<file path="src/rtl/rv_ctrl_pkg.sv">
// Shared definitions for the multicycle RISC-V control unit:
// opcodes, ALU operation codes and the FSM state encoding.
package rv_ctrl_pkg;

    localparam logic [6:0] OP_R      = 7'b0110011;
    localparam logic [6:0] OP_I      = 7'b0010011;
    localparam logic [6:0] OP_LOAD   = 7'b0000011;
    localparam logic [6:0] OP_STORE  = 7'b0100011;
    localparam logic [6:0] OP_BRANCH = 7'b1100011;

    localparam logic [1:0] ALU_ADD   = 2'b00;
    localparam logic [1:0] ALU_SUB   = 2'b01;
    localparam logic [1:0] ALU_FUNCT = 2'b10;

    typedef enum logic [3:0] {
        S_FETCH,
        S_DECODE,
        S_EXEC_R,
        S_EXEC_I,
        S_MEM_ADDR,
        S_MEM_RD,
        S_MEM_WR,
        S_WB_ALU,
        S_WB_MEM,
        S_BRANCH
    } state_e;

    // States that issue a memory request and wait for completion
    function automatic logic is_mem_wait(input state_e s);
        return (s == S_FETCH) || (s == S_MEM_RD) || (s == S_MEM_WR);
    endfunction

endpackage

</file>
<file path="src/rtl/mem_wait_timer.sv">
// Counts cycles spent waiting on memory and flags when the
// wait limit has been reached. Saturates at the limit.
module mem_wait_timer #(
    parameter int TIMEOUT = 16
) (
    input  logic clk,
    input  logic rst,
    input  logic clear,
    input  logic enable,
    output logic expired
);

    localparam int W = $clog2(TIMEOUT + 1);
    localparam logic [W-1:0] LIMIT = W'(TIMEOUT);

    logic [W-1:0] cnt_q;
    logic [W-1:0] cnt_d;

    assign expired = (cnt_q == LIMIT);

    // Clear wins over counting; never count past the limit
    always_comb begin
        cnt_d = cnt_q;
        if (clear) begin
            cnt_d = '0;
        end else if (enable && !expired) begin
            cnt_d = cnt_q + 1'b1;
        end
    end

    // Counter register
    always_ff @(posedge clk) begin
        if (rst) begin
            cnt_q <= '0;
        end else begin
            cnt_q <= cnt_d;
        end
    end

endmodule

</file>
<file path="src/rtl/multicycle_controller.sv">
// Multicycle RISC-V control FSM: sequences fetch, decode,
// execute, memory and write-back with a memory wait timeout.
module multicycle_controller
    import rv_ctrl_pkg::*;
#(
    parameter int TIMEOUT = 16
) (
    input  logic       clk,
    input  logic       rst,
    input  logic [6:0] i_opcode,
    input  logic       i_zero,
    input  logic       i_mem_ready,
    output logic       alusrc,
    output logic [1:0] alu_op,
    output logic       pc_write,
    output logic       ir_write,
    output logic       mem_req,
    output logic       mem_we,
    output logic       reg_write,
    output logic       mem_to_reg,
    output logic       o_illegal,
    output logic       o_fault
);

    state_e     state_q;
    state_e     state_d;
    logic [6:0] opcode_q;
    logic       expired;
    logic       tmr_clear;
    logic       tmr_enable;

    // Restart the count on any state change, a fault, or
    // whenever we are not in a memory wait state
    assign tmr_clear  = (state_d != state_q) || o_fault
                     || !is_mem_wait(state_q);
    assign tmr_enable = is_mem_wait(state_q) && !i_mem_ready;

    mem_wait_timer #(
        .TIMEOUT (TIMEOUT)
    ) u_timer (
        .clk     (clk),
        .rst     (rst),
        .clear   (tmr_clear),
        .enable  (tmr_enable),
        .expired (expired)
    );

    // State and latched opcode registers
    always_ff @(posedge clk) begin
        if (rst) begin
            state_q  <= S_FETCH;
            opcode_q <= '0;
        end else begin
            state_q <= state_d;
            if (state_q == S_DECODE) begin
                opcode_q <= i_opcode;
            end
        end
    end

    // Next-state and output decode
    always_comb begin
        state_d    = state_q;
        alusrc     = 1'b0;
        alu_op     = ALU_ADD;
        pc_write   = 1'b0;
        ir_write   = 1'b0;
        mem_req    = 1'b0;
        mem_we     = 1'b0;
        reg_write  = 1'b0;
        mem_to_reg = 1'b0;
        o_illegal  = 1'b0;
        o_fault    = 1'b0;
        unique case (state_q)
            S_FETCH: begin
                if (i_mem_ready) begin
                    mem_req  = 1'b1;
                    ir_write = 1'b1;
                    pc_write = 1'b1;
                    state_d  = S_DECODE;
                end else if (expired) begin
                    o_fault = 1'b1;
                    state_d = S_FETCH;
                end else begin
                    mem_req = 1'b1;
                end
            end
            S_DECODE: begin
                case (i_opcode)
                    OP_R:      state_d = S_EXEC_R;
                    OP_I:      state_d = S_EXEC_I;
                    OP_LOAD:   state_d = S_MEM_ADDR;
                    OP_STORE:  state_d = S_MEM_ADDR;
                    OP_BRANCH: state_d = S_BRANCH;
                    default: begin
                        o_illegal = 1'b1;
                        state_d   = S_FETCH;
                    end
                endcase
            end
            S_EXEC_R: begin
                alu_op  = ALU_FUNCT;
                state_d = S_WB_ALU;
            end
            S_EXEC_I: begin
                alusrc  = 1'b1;
                alu_op  = ALU_FUNCT;
                state_d = S_WB_ALU;
            end
            S_MEM_ADDR: begin
                alusrc  = 1'b1;
                state_d = (opcode_q == OP_STORE) ? S_MEM_WR : S_MEM_RD;
            end
            S_MEM_RD: begin
                if (i_mem_ready) begin
                    mem_req = 1'b1;
                    state_d = S_WB_MEM;
                end else if (expired) begin
                    o_fault = 1'b1;
                    state_d = S_FETCH;
                end else begin
                    mem_req = 1'b1;
                end
            end
            S_MEM_WR: begin
                if (i_mem_ready) begin
                    mem_req = 1'b1;
                    mem_we  = 1'b1;
                    state_d = S_FETCH;
                end else if (expired) begin
                    o_fault = 1'b1;
                    state_d = S_FETCH;
                end else begin
                    mem_req = 1'b1;
                    mem_we  = 1'b1;
                end
            end
            S_WB_ALU: begin
                reg_write = 1'b1;
                state_d   = S_FETCH;
            end
            S_WB_MEM: begin
                reg_write  = 1'b1;
                mem_to_reg = 1'b1;
                state_d    = S_FETCH;
            end
            S_BRANCH: begin
                alu_op   = ALU_SUB;
                pc_write = i_zero;
                state_d  = S_FETCH;
            end
            default: begin
                state_d = S_FETCH;
            end
        endcase
    end

endmodule

</file>
<file path="config.mk">
export PLATFORM = ihp-sg13g2
export DESIGN_NAME = multicycle_controller
export DESIGN_NICKNAME = d
export VERILOG_FILES = /design/src/rtl/rv_ctrl_pkg.sv /design/src/rtl/mem_wait_timer.sv /design/src/rtl/multicycle_controller.sv
export SDC_FILE = /design/constraint.sdc
export NUM_CORES = 1
export LEC_CHECK = 0
export ABC_AREA = 1
export BUFFER_PORTS_ARGS = -buffer_cell sg13g2_buf_2
export CAP_MARGIN = 40
export CORE_AREA = 35 35 98 101
export DETAILED_ROUTE_END_ITERATION = 10
export DIE_AREA = 0 0 133 136
export GPL_TIMING_DRIVEN = 0
export PLACE_DENSITY_LB_ADDON = 0.2
export SYNTH_ARGS = -nofsm -noshare
export SYNTH_HDL_FRONTEND = slang
export SYNTH_SLANG_ARGS = --single-unit
</file>
<file path="constraint.sdc">
create_clock -name clk -period 1.15 [get_ports clk]
set_input_delay 0.115 -clock clk [delete_from_list [all_inputs] [get_ports clk]]
set_output_delay 0.115 -clock clk [all_outputs]
set_load 0.05 [all_outputs]
</file>
### Yosys cells after proc, flatten, opt, wreduce, memory -nomap -nowiden

Index checks and enable logic that the tools add are counted.

| storage, ports and cells | value |
|---|---|
| flip-flop bits (word level) | 16 |
| bits of input ports | 11 |
| output and inout bits | 11 |
| logic and storage cells | 61 |

| cells by class | value |
|---|---|
| $add $sub $neg | 1 |
| equal/unequal tests | 17 |
| multiplexer cells | 23 |
| reduce and logical (&&, ||, !) cells | 17 |

Operators with widths:

| cell | count |
|---|---|
| $pmux W4 S6 | 1 |
| $eq A7 B6 Y1 const B | 3 |
| $eq A4 B3 Y1 const B | 4 |
| $mux W4 | 4 |
| $pmux W4 S4 | 1 |
| $mux W1 | 14 |
| $reduce_or A2 Y1 | 5 |
| $eq A4 B2 Y1 const B | 2 |
| $eq A4 B4 Y1 const B | 2 |
| $eq A7 B2 Y1 const B | 1 |
| $eq A7 B5 Y1 const B | 1 |
| $eq A7 B7 Y1 const B | 1 |
| $add A5 B1 Y5 const B | 1 |
| $eq A5 B5 Y1 const B | 1 |
| $reduce_or A5 Y1 | 1 |
| $eq A4 B1 Y1 const B | 1 |
| $logic_not A4 Y1 | 1 |
| $logic_or A1 B1 Y1 | 4 |
| $ne A4 B4 Y1 | 1 |
| $pmux W2 S2 | 1 |
| $logic_not A1 Y1 | 3 |
| $reduce_or A3 Y1 | 1 |
| $logic_and A1 B1 Y1 | 2 |
| $mux W2 | 1 |
| $pmux W1 S2 | 1 |

### Depth between registers and ports, before layout

Gate-level depths: netlist of run 1.

| depth | value |
|---|---|
| depth after elaboration | 8 |
| gate-level depth with buffers | 11 |
| mapped depth without buffers | 11 |

### Cells and area by module

A second synthesis of run 1 with hierarchy kept.

| unflattened totals | value |
|---|---|
| cells, all modules | 158 |
| area, all modules | 1905.1 um^2 |

Modules (own cells, without submodules):

| module | times used | cells an instance | area each (um^2) | seq. area each (um^2) |
|---|---|---|---|---|
| multicycle_controller | 1 | 125 | 1422.5 | 538.9 |
| mem_wait_timer | 1 | 33 | 482.6 | 244.9 |

### Least setup slack after synthesis of run 1

OpenSTA, ideal clock, no wires.

| timing path | value |
|---|---|
| path kind | register to output |
| start | reg state_q[0] |
| end | out pc_write |
| arrival time | 1287 ps |
| required time | 1035 ps |
| setup slack | -252 ps |
| stages on the path, launching flop included | 6 |
| buffers on the path | 0 |
| cells stage by stage | dfrbpq_1 > inv_4 > nor2_2 > inv_1 > nor3_1 > a21o_1 |

| between the ends | value |
|---|---|
| word-level cells in the longest chain between the ends | 2 |
| elaborated cells between the ends (all ways) | 3 |
| classes of those cells | eq/ne: 1; mux: 1; reduce/logical: 1 |

Ends and longest elaborated chain:

| what | RTL line | text |
|---|---|---|
| start, declared | multicycle_controller.sv:25 | `state_e state_q;` |
| start signal, assigned | multicycle_controller.sv:54 | `state_q <= state_d;` |
| $eq A4 B4 Y1 / $logic_not A4 Y1 (equally long branches) | multicycle_controller.sv:74 | `unique case (state_q)` |
| $pmux W1 S2 * | multicycle_controller.sv:74 |  |
| end, declared | multicycle_controller.sv:15 | `output logic pc_write,` |

Every way passes the cells marked *; elsewhere a longest branch is shown, timed or not.

### Final worst setup path of run 1

| timing path | value |
|---|---|
| start | reg state_q[0] |
| end | reg u_timer.cnt_q[3] |

| between the ends | value |
|---|---|
| word-level cells in the longest chain between the ends | 7 |
| elaborated cells between the ends (all ways) | 24 |
| classes of those cells | eq/ne: 7; mux: 6; reduce/logical: 11 |

Ends and longest elaborated chain:

| what | RTL line | text |
|---|---|---|
| $eq A4 B2 Y1 / $mux W4 (equally long branches) | - |  |
| $reduce_or A2 Y1 (no line) (tied with other cells) | - |  |
| $pmux W4 S6 | multicycle_controller.sv:74 |  |
| $ne A4 B4 Y1 | multicycle_controller.sv:34 | `assign tmr_clear = (state_d != state_q) \|\| o_fault` |
| $logic_or A1 B1 Y1 | multicycle_controller.sv:34 |  |
| $logic_or A1 B1 Y1 | multicycle_controller.sv:35 | `\|\| !is_mem_wait(state_q);` |
| $reduce_or A2 Y1 (no line) | - |  |
| end signal, assigned | mem_wait_timer.sv:36 | `cnt_q <= cnt_d;` |
| end, declared | mem_wait_timer.sv:16 | `logic [W-1:0] cnt_q;` |

Parallel ways exist; a longest one is shown, timed or not.
A chain may end at the register's enable or synchronous reset.

==> results.yml, run 1 <==
timing:
  fin_ws_ns: -0.0444
  tightest_slew_ns: 0.163
  hold_viol: 0
  finalCritPeriodShare_pct: 104
  rsz0062_at_grt: "yes"
  slew_violations: 0
  fmax_mhz: 837
  setup_viol: 8
  drv_fanout: 0
  relSlewSlack_pct: 93.5
  period_needed_ns: 1.19
  skew_ns: 0.00693
power_and_ir_drop:
  leakage_nw: 88.9
  peakVddDrop_v: 0.00356
  finalPower_mw: 1.23
  power.density_mw_per_mm2: 474
synth:
  synth_top_area_share_pct: 40.9
  syn_avg_cell_area_um2: 12.4
  netlist_area_mm2: 0.00192
  yosys_warnings: 1
  ys_ff_latch: 16
  ys.flop_type: "dfrbpq_1"
  yosys-top-cells-area: "dfrbpq_1 41%, nand2_1 10%, inv_1 7.1%, a21oi_1 6.6%, nor2_1 6.4%"
  yosys.cell_count.top_type: "nand2_1"
  ys_seq_area_share_pct: 40.9
  yosysTopAreaCell: "dfrbpq_1"
  syn_inst: 155
  ys_types: 21
  synth_common_cells: "27 x nand2_1, 25 x inv_1, 17 x nor2_1"
run:
  drv_cap: 0
worst_setup_path:
  start_kind: "register"
  critPathRequiredTime_ns: 1.20
  worstSetupPathType: "register to register"
  endpoint_kind: "register"
  path_max_fanout: 5
  arrival_ns: 1.24
detailed_routing:
  drtPass1Iterations: 4
  wl_per_cell_um: 20.4
  route.detailed.drc: 0
  drt_iter0_markers: 49
  vias: 1123
  wl_um: 4450
  drtAntennaViolNets: 0
  viasPerCell: 5.15
die:
  row_count: 16
  io_pins: 22
  die_area_mm2: 0.0181
  n_tap_cell: 0
  die_h_um: 136
  coreArea_mm2: 0.00380
  die_x_um: 133
  initial_core_util_pct: 50.4
placed_design:
  pre_cts_ws_ns: -0.108
  dp_hpwl_um: 3390
  gp_congestion: 0.512
  place_area_mm2: 0.00224
  dp.cells: 192
  portBuffers: 21
status:
  status: "finished with violations"
  failed_checks: "negative setup slack"
final_layout:
  nFillCells: 209
  nets: 231
  final_cells: 218
  drive_above_1_share_pct: 33.5
  diodes: 0
  final_core_util_pct: 68.2
  area_delta_synth_final_pct: 35.3
  final_area_mm2: 0.00259
clock_network:
  cts-hold-fix-buffers: 0
  htree_levels: 2
  clk_pin_slew_worst_paths_ns: 0.05
  clk-insertion-delay-late_ns: 0.19
  numCtsBuffers: 5
  cts_sinks: 16
  ctsLongestPathBuffers: 2
  root_buffer: "buf_2"
  cts_tree: "built"
global_routing:
  grt_pass1_vias: 1105
  grt_max_degree: 9
  grt_pass1_wl_um: 6760
  grt_usage_pct: 3.43
  grt_antenna_before_repair: 0
  grt_overflow: 0
min_path:
  worstHoldPathType: "primary input to register"
## per-stage QoR
stage	setup TNS, ns	hold slack, ns
after floorplan	0	0.168
after global placement	-0.122	0.278
after detailed placement	-0.305	0.276
after CTS	-0.0433	0.0670
after global routing	-1.29	0.0542
final	-0.228	0.0802
## area by class of cell
cell class | instances | area [um2] | area share [%]
tie cells | 16 | 116 | 4.48
repair buffers | 43 | 426 | 16.4
multi-input cells | 109 | 1030 | 39.7
inverters | 28 | 171 | 6.58
flip-flops and latches | 16 | 797 | 30.7
plain buffers | 1 | 9.07 | 0.350
clock buffers | 5 | 45.4 | 1.75
## critical path, cell delays in order, from the launching register on
cell,delay [ns]
dfrbpq_2,0.22
inv_4,0.03
nor2_2,0.12
nand3_1,0.14
nor2_2,0.13
nand2_2,0.08
nand2_2,0.04
nor2b_2,0.05
nand3_1,0.06
nand2_2,0.10
nor3_1,0.10
## state kept, by name, indices dropped and copies added, names as in the netlist
| register | cells |
|---|---|
| u_timer.cnt_q | 5 |
| opcode_q | 7 |
| state_q | 4 |
## routing by layer
metal / routed length, um / GRT usage, % / up-vias / part of all wire (%)
Metal1: - / - / 606 / -
Metal2: 2130 / 7.89 / 480 / 48
Metal3: 2110 / 6.02 / 37 / 47
Metal4: 207 / 0 / 0 / 4.7
Metal5: 0 / 0 / - / 0
## layout by cell type (no fill, tap or decap)
cell type	count
a21o_1	1
a21oi_1	14
and2_1	1
buf_1	20
buf_2	24
buf_8	5
dfrbpq_1	9
dfrbpq_2	7
inv_1	22
inv_2	4
inv_4	2
nand2_1	20
nand2_2	12
nand2b_1	2
nand3_1	10
nand3b_1	1
nor2_1	13
nor2_2	13
nor2b_1	1
nor2b_2	2
nor3_1	4
nor3_2	4
o21ai_1	9
tiehi	16
xnor2_1	2
## logic make-up (layout without fill, tap and decap cells)
logic type	after synthesis	count (layout)	synth area share, %
other	1	16	0.379
DFF	16	16	40.9
AOI/OAI and AO/OA	24	24	11.6
buffers and inverters	29	77	8.81
xor gates and xnor gates	2	2	1.52
and+or+nand+nor	83	83	36.8
## where the power goes
part / internal (mW) / total [mW] / switching [mW]
clock: 0.0858 / 0.206 / 0.120
combinational: 0.0874 / 0.216 / 0.128
sequential: 0.793 / 0.807 / 0.0139
total: 0.966 / 1.23 / 0.263
## path summary, 6_finish.rpt
path | start | to | slack [ns] | cells past startpoint
max | state_q[0] | u_timer.cnt_q[3] | -0.04 | 10
min | rst | state_q[1] | 0.08 | 2
max reg2reg | state_q[0] | u_timer.cnt_q[3] | -0.04 | 10
min reg2reg | u_timer.cnt_q[0] | u_timer.cnt_q[0] | 0.29 | 1
## timing repair
action,in CTS,in global routing
setup buffers,17,6
endpoints found under the setup margin,9,12
resized for setup,21,16
pin swaps,12,9
Note: power is estimated with default switching activity, not from simulation.
==> run 2, diff against run 1 <==
--- a/constraint.sdc
+++ b/constraint.sdc
@@ -3,2 +3,2 @@
 set_output_delay 0.115 -clock clk [all_outputs]
-set_load 0.05 [all_outputs]
+set_load 0.01 [all_outputs]
==> run 2 against run 1 <==
  * The run still ends with negative setup slack unresolved
  * Non-clock buffer count shrank 10
  * Clock skew decreased by 0.0032 ns
  * Via count is 4.1% lower
  * Clock power up 5%
  * First-iteration DRC count is the same
  * Combinational power down 20%
  * Routed wire length fell by 5.6%
  * Final cell count is 4.6% lower
  * Die area unchanged
  * Power decreased by 3.0%
  * Maximum frequency up 3.1%
  * Critical path type unchanged
  * Setup slack improved by 0.036 ns
==> results.yml, run 2 (same netlist as run 1, synthesis figures left out) <==
die:
  die_x_um: 133
  row_count: 16
  n_tap_cell: 0
  die_h_um: 136
  initial_core_util_pct: 50.4
  coreArea_mm2: 0.00380
  io_pins: 22
  die_area_mm2: 0.0181
detailed_routing:
  viasPerCell: 5.18
  vias: 1077
  drt_iter0_markers: 49
  drtAntennaViolNets: 0
  wl_per_cell_um: 20.2
  drtPass1Iterations: 4
  wl_um: 4200
  route.detailed.drc: 0
worst_setup_path:
  reg2reg_slack_ns: -0.008
  path_max_fanout: 5
  r2r-end: "u_timer.cnt_q[4]"
  rr_startpoint: "state_q[0]"
  critPathRequiredTime_ns: 1.21
  worstSetupPathType: "register to register"
  rr_worst_depth: 9
  start_kind: "register"
  arrival_ns: 1.22
  endpoint_kind: "register"
run:
  drv_cap: 0
final_layout:
  regMostFlops: "opcode_q"
  diodes: 0
  area_delta_synth_final_pct: 29.2
  nets: 221
  nFillCells: 209
  largestRegisters: "opcode_q x7, u_timer.cnt_q x5, state_q x4"
  drive_above_1_share_pct: 34.6
  seq_area_um2: 795
  layout_common_cells: "28 x buf_2, 24 x inv_1, 21 x nand2_1, 16 x tiehi, 14 x nor2_1"
  multi_input_area_mm2: 0.00105
  mostFrequentLayoutCell: "buf_2"
  final_cells: 208
  largest_reg_flops: 7
min_path:
  min_path_cells: 2
  worstHoldPathType: "primary input to register"
  hold_end: "opcode_q[4]"
  worstHoldStart: "rst"
timing:
  skew_ns: 0.00368
  fin_ws_ns: -0.00832
  hold_slack_ns: 0.0758
  fmax_mhz: 863
  fin_tns_setup_ns: -0.0216
  period_needed_ns: 1.16
  setup_viol: 5
  tightest_slew_ns: 0.176
  rsz0062_at_grt: "yes"
  relSlewSlack_pct: 93.0
  hold_viol: 0
  drv_fanout: 0
  finalCritPeriodShare_pct: 101
  slew_violations: 0
clock_network:
  cts_sinks: 16
  clk_pin_slew_worst_paths_ns: 0.05
  numCtsBuffers: 5
  ctsLongestPathBuffers: 2
  cts_tree: "built"
  htree_levels: 2
  root_buffer: "buf_2"
  clk-insertion-delay-late_ns: 0.19
global_routing:
  grt_overflow: 0
  grt_pass1_wl_um: 6390
  grt_pass1_vias: 1064
  grt_antenna_before_repair: 0
  grt_max_degree: 9
  grt_usage_pct: 3.22
placed_design:
  dp_hpwl_um: 3260
  portBuffers: 21
  pre_cts_ws_ns: -0.0823
  dp.cells: 192
  gp_congestion: 0.499
power_and_ir_drop:
  peakVddDrop_v: 0.00662
  leakage_nw: 92.8
  power.density_mw_per_mm2: 482
  finalPower_mw: 1.19
status:
  failed_checks: "negative setup slack"
  status: "finished with violations"
## run 2: cell count changes in the layout (fill, tap and decap cells not counted), sizes merged
| cell | previous run | this run |
|---|---|---|
| buf | 49 | 39 |
## run 2: timing repair
item / CTS / global route
setup buffers: 7 / 4
hold buffers: 0 / 0
pin swaps: 5 / 14
setup endpoints to repair: 7 / 9
gates resized for setup: 14 / 15
## run 2: power by group
part | switching (mW) | internal (mW) | total, mW
clock | 0.130 | 0.0862 | 0.216
sequential | 0.0121 | 0.792 | 0.804
combinational | 0.104 | 0.0681 | 0.172
total | 0.246 | 0.946 | 1.19
## run 2: worst max path at each step
stage	slack, ns	startpoint	end
global route	-0.10	state_q[0]	u_timer.cnt_q[0]
global placement	-0.04	state_q[0]	u_timer.cnt_q[1]
finish	-0.008	state_q[0]	u_timer.cnt_q[4]
CTS	-0.008	state_q[0]	u_timer.cnt_q[0]
detailed placement	-0.08	state_q[0]	u_timer.cnt_q[1]
floorplan	0.13	state_q[0]	u_timer.cnt_q[1]
## run 2: layout make-up
class	count	area share, %
repair buffers	33	12.0
flip-flops and latches	16	32.1
tie cells	16	4.69
clock buffers	5	1.83
plain buffers	1	0.367
multi-input cells	109	42.4
inverters	28	6.60
## run 2: per-stage QoR
stage / util [%] / cell area, um2
after global placement: 58.3 / 2220
after floorplan: - / 2020
after detailed placement: 58.4 / 2220
final: 65.1 / 2470
after global routing: 65.1 / 2470
after CTS: 62.4 / 2370
## run 2: critical path: stages (launching register included)
cell      delay (ns)
dfrbpq_2        0.21
buf_1           0.11
nor2_1          0.06
nand2_1         0.06
nand3_1         0.12
a21oi_2         0.10
nand2_2         0.07
nor2_2          0.06
nand2_2         0.12
nor3_2          0.11
## run 2: per-layer routing
layer | share of wire (%) | track usage, % | wire [um]
Metal2 | 51 | 7.58 | 2130
Metal3 | 47 | 5.51 | 1970
Metal4 | 2.4 | 0 | 102
Metal5 | 0 | 0 | 0
==> run 3, diff against run 2 <==
--- a/config.mk
+++ b/config.mk
@@ -15,2 +15,3 @@
 export PLACE_DENSITY_LB_ADDON = 0.2
+export SKIP_LAST_GASP = 1
 export SYNTH_ARGS = -nofsm -noshare
==> constraint.sdc (replaced) <==
create_clock -name clk -period 1.15 [get_ports clk]
set_input_delay 0.23 -clock clk [delete_from_list [all_inputs] [get_ports clk]]
set_output_delay 0.23 -clock clk [all_outputs]
set_load 0.01 [all_outputs]
==> run 3 against run 2 <==
  * Critical path depth increased by 1
  * Combinational power up 17%
  * Sequential share of layout area shrank 1.9 points
  * The flow still finishes with violations (negative setup slack)
  * Critical path type unchanged
==> results.yml, run 3 (same netlist as run 1, synthesis figures left out) <==
placed_design:
  place_area_mm2: 0.00222
  dp.cells: 192
  dp_hpwl_um: 3260
  portBuffers: 21
  gp_congestion: 0.499
detailed_routing:
  drt_iter0_markers: 66
  drtPass1Iterations: 4
  vias: 1153
  route.detailed.drc: 0
  wl_per_cell_um: 21.2
  viasPerCell: 5.26
  drtAntennaViolNets: 0
  wl_um: 4650
timing:
  drv_fanout: 0
  relSlewSlack_pct: 93.2
  skew_ns: 0.00838
  finalCritPeriodShare_pct: 110
  rsz0062_at_grt: "yes"
  fmax_mhz: 789
  period_needed_ns: 1.27
  slew_violations: 0
  fin_ws_ns: -0.117
  setup_viol: 14
  hold_viol: 0
  tightest_slew_ns: 0.170
worst_setup_path:
  worstSetupPathType: "register to register"
  path_cells: "nor2_2 > buf_8 > nand3_1 > nor2_2 > nand2_2 > nand2_2 > nor2b_2 > nand3_1 > nand2_2 > nor3_1"
  path_common_cell: "nand2_2"
  start_kind: "register"
  path_max_fanout: 5
  critPathRequiredTime_ns: 1.21
  crit_slowest_cell: "dfrbpq_2"
  arrival_ns: 1.32
  cp_slowest_stage_delay_ns: 0.22
  endpoint_kind: "register"
die:
  die_h_um: 136
  n_tap_cell: 0
  row_count: 16
  io_pins: 22
  die_x_um: 133
  initial_core_util_pct: 50.4
  die_area_mm2: 0.0181
  coreArea_mm2: 0.00380
final_layout:
  mostFrequentLayoutCell: "buf_2"
  diodes: 0
  final_core_util_pct: 69.4
  final_area_mm2: 0.00264
  layout_common_cells: "29 x buf_2, 21 x inv_1, 18 x nand2_1"
  nets: 232
  final_cells: 219
  largestRegisters: "opcode_q x7, u_timer.cnt_q x5, state_q x4"
  drive_above_1_share_pct: 39.7
  nFillCells: 181
  regMostFlops: "opcode_q"
  largest_reg_flops: 7
  area_delta_synth_final_pct: 37.7
clock_network:
  ctsLongestPathBuffers: 2
  clk-insertion-delay-late_ns: 0.19
  htree_levels: 2
  clk_pin_slew_worst_paths_ns: 0.06
  numCtsBuffers: 5
  root_buffer: "buf_2"
  cts-hold-fix-buffers: 0
  cts_tree: "built"
  cts_sinks: 16
run:
  drv_cap: 0
global_routing:
  grt_pass1_wl_um: 6930
  grt_max_degree: 9
  grt_overflow: 0
  grt_pass1_vias: 1120
  grt_antenna_before_repair: 0
  grt_usage_pct: 3.48
power_and_ir_drop:
  finalPower_mw: 1.23
  peakVddDrop_v: 0.00266
  leakage_nw: 90.6
  power.density_mw_per_mm2: 466
min_path:
  worstHoldPathType: "primary input to register"
status:
  status: "finished with violations"
  failed_checks: "negative setup slack"
[run 3: timing repair]
| item | CTS | global route |
|---|---|---|
| endpoints found under the hold margin | 0 | 0 |
| setup endpoints to repair | 13 | 15 |
| resized for setup | 28 | 16 |
| setup buffers | 17 | 5 |
| pin swaps | 9 | 17 |
[run 3: stage by stage]
| step | hold slack (ns) | setup WS [ns] | TNS (ns) |
|---|---|---|---|
| finish | 0.184 | -0.117 | -0.901 |
| global route | 0.168 | -0.177 | -1.97 |
| CTS | 0.176 | -0.0590 | -0.416 |
| detailed placement | 0.280 | -0.108 | -0.453 |
| global placement | 0.278 | -0.0359 | -0.0997 |
| floorplan | 0.266 | 0.131 | 0 |
[run 3: final cells by class]
| cell class | instances | area [um2] | area share, % |
|---|---|---|---|
| Buffer | 1 | 7.26 | 0.275 |
| Clock buffer | 5 | 45.4 | 1.72 |
| Inverter | 28 | 169 | 6.40 |
| Multi-Input combinational cell | 109 | 1070 | 40.5 |
| Sequential cell | 16 | 797 | 30.2 |
| Tie cell | 16 | 116 | 4.40 |
| Timing Repair Buffer | 44 | 435 | 16.5 |
[run 3: worst paths after layout]
| check | from | endpoint | slack [ns] | depth (start not counted) |
|---|---|---|---|---|
| worst max-delay path | state_q[1] | u_timer.cnt_q[3] | -0.12 | 10 |
| worst min-delay path | rst | opcode_q[4] | 0.18 | 2 |
| worst max register to register | state_q[1] | u_timer.cnt_q[3] | -0.12 | 10 |
| worst min register to register | opcode_q[1] | opcode_q[1] | 0.29 | 2 |
[run 3: per-layer routing]
layer   wire [um]  share of wire (%)  global-route usage, %  up-vias
Metal5          0                  0                      0        -
Metal4        307                6.6                      0        0
Metal3       2080                 45                   5.92       50
Metal2       2260                 49                   8.27      494
Metal1          -                  -                      -      609
[run 3: report_power, final]
part,switching [mW],internal [mW]
Clock,0.137,0.0863
Combinational,0.114,0.0873
Sequential,0.0123,0.792
[run 3: critical path: cells and delay by family, from the launching register on]
family / cells / cell delay [ns]
DFF: 1 / 0.22
buffers and inverters: 1 / 0.11
and+or+nand+nor: 9 / 0.81
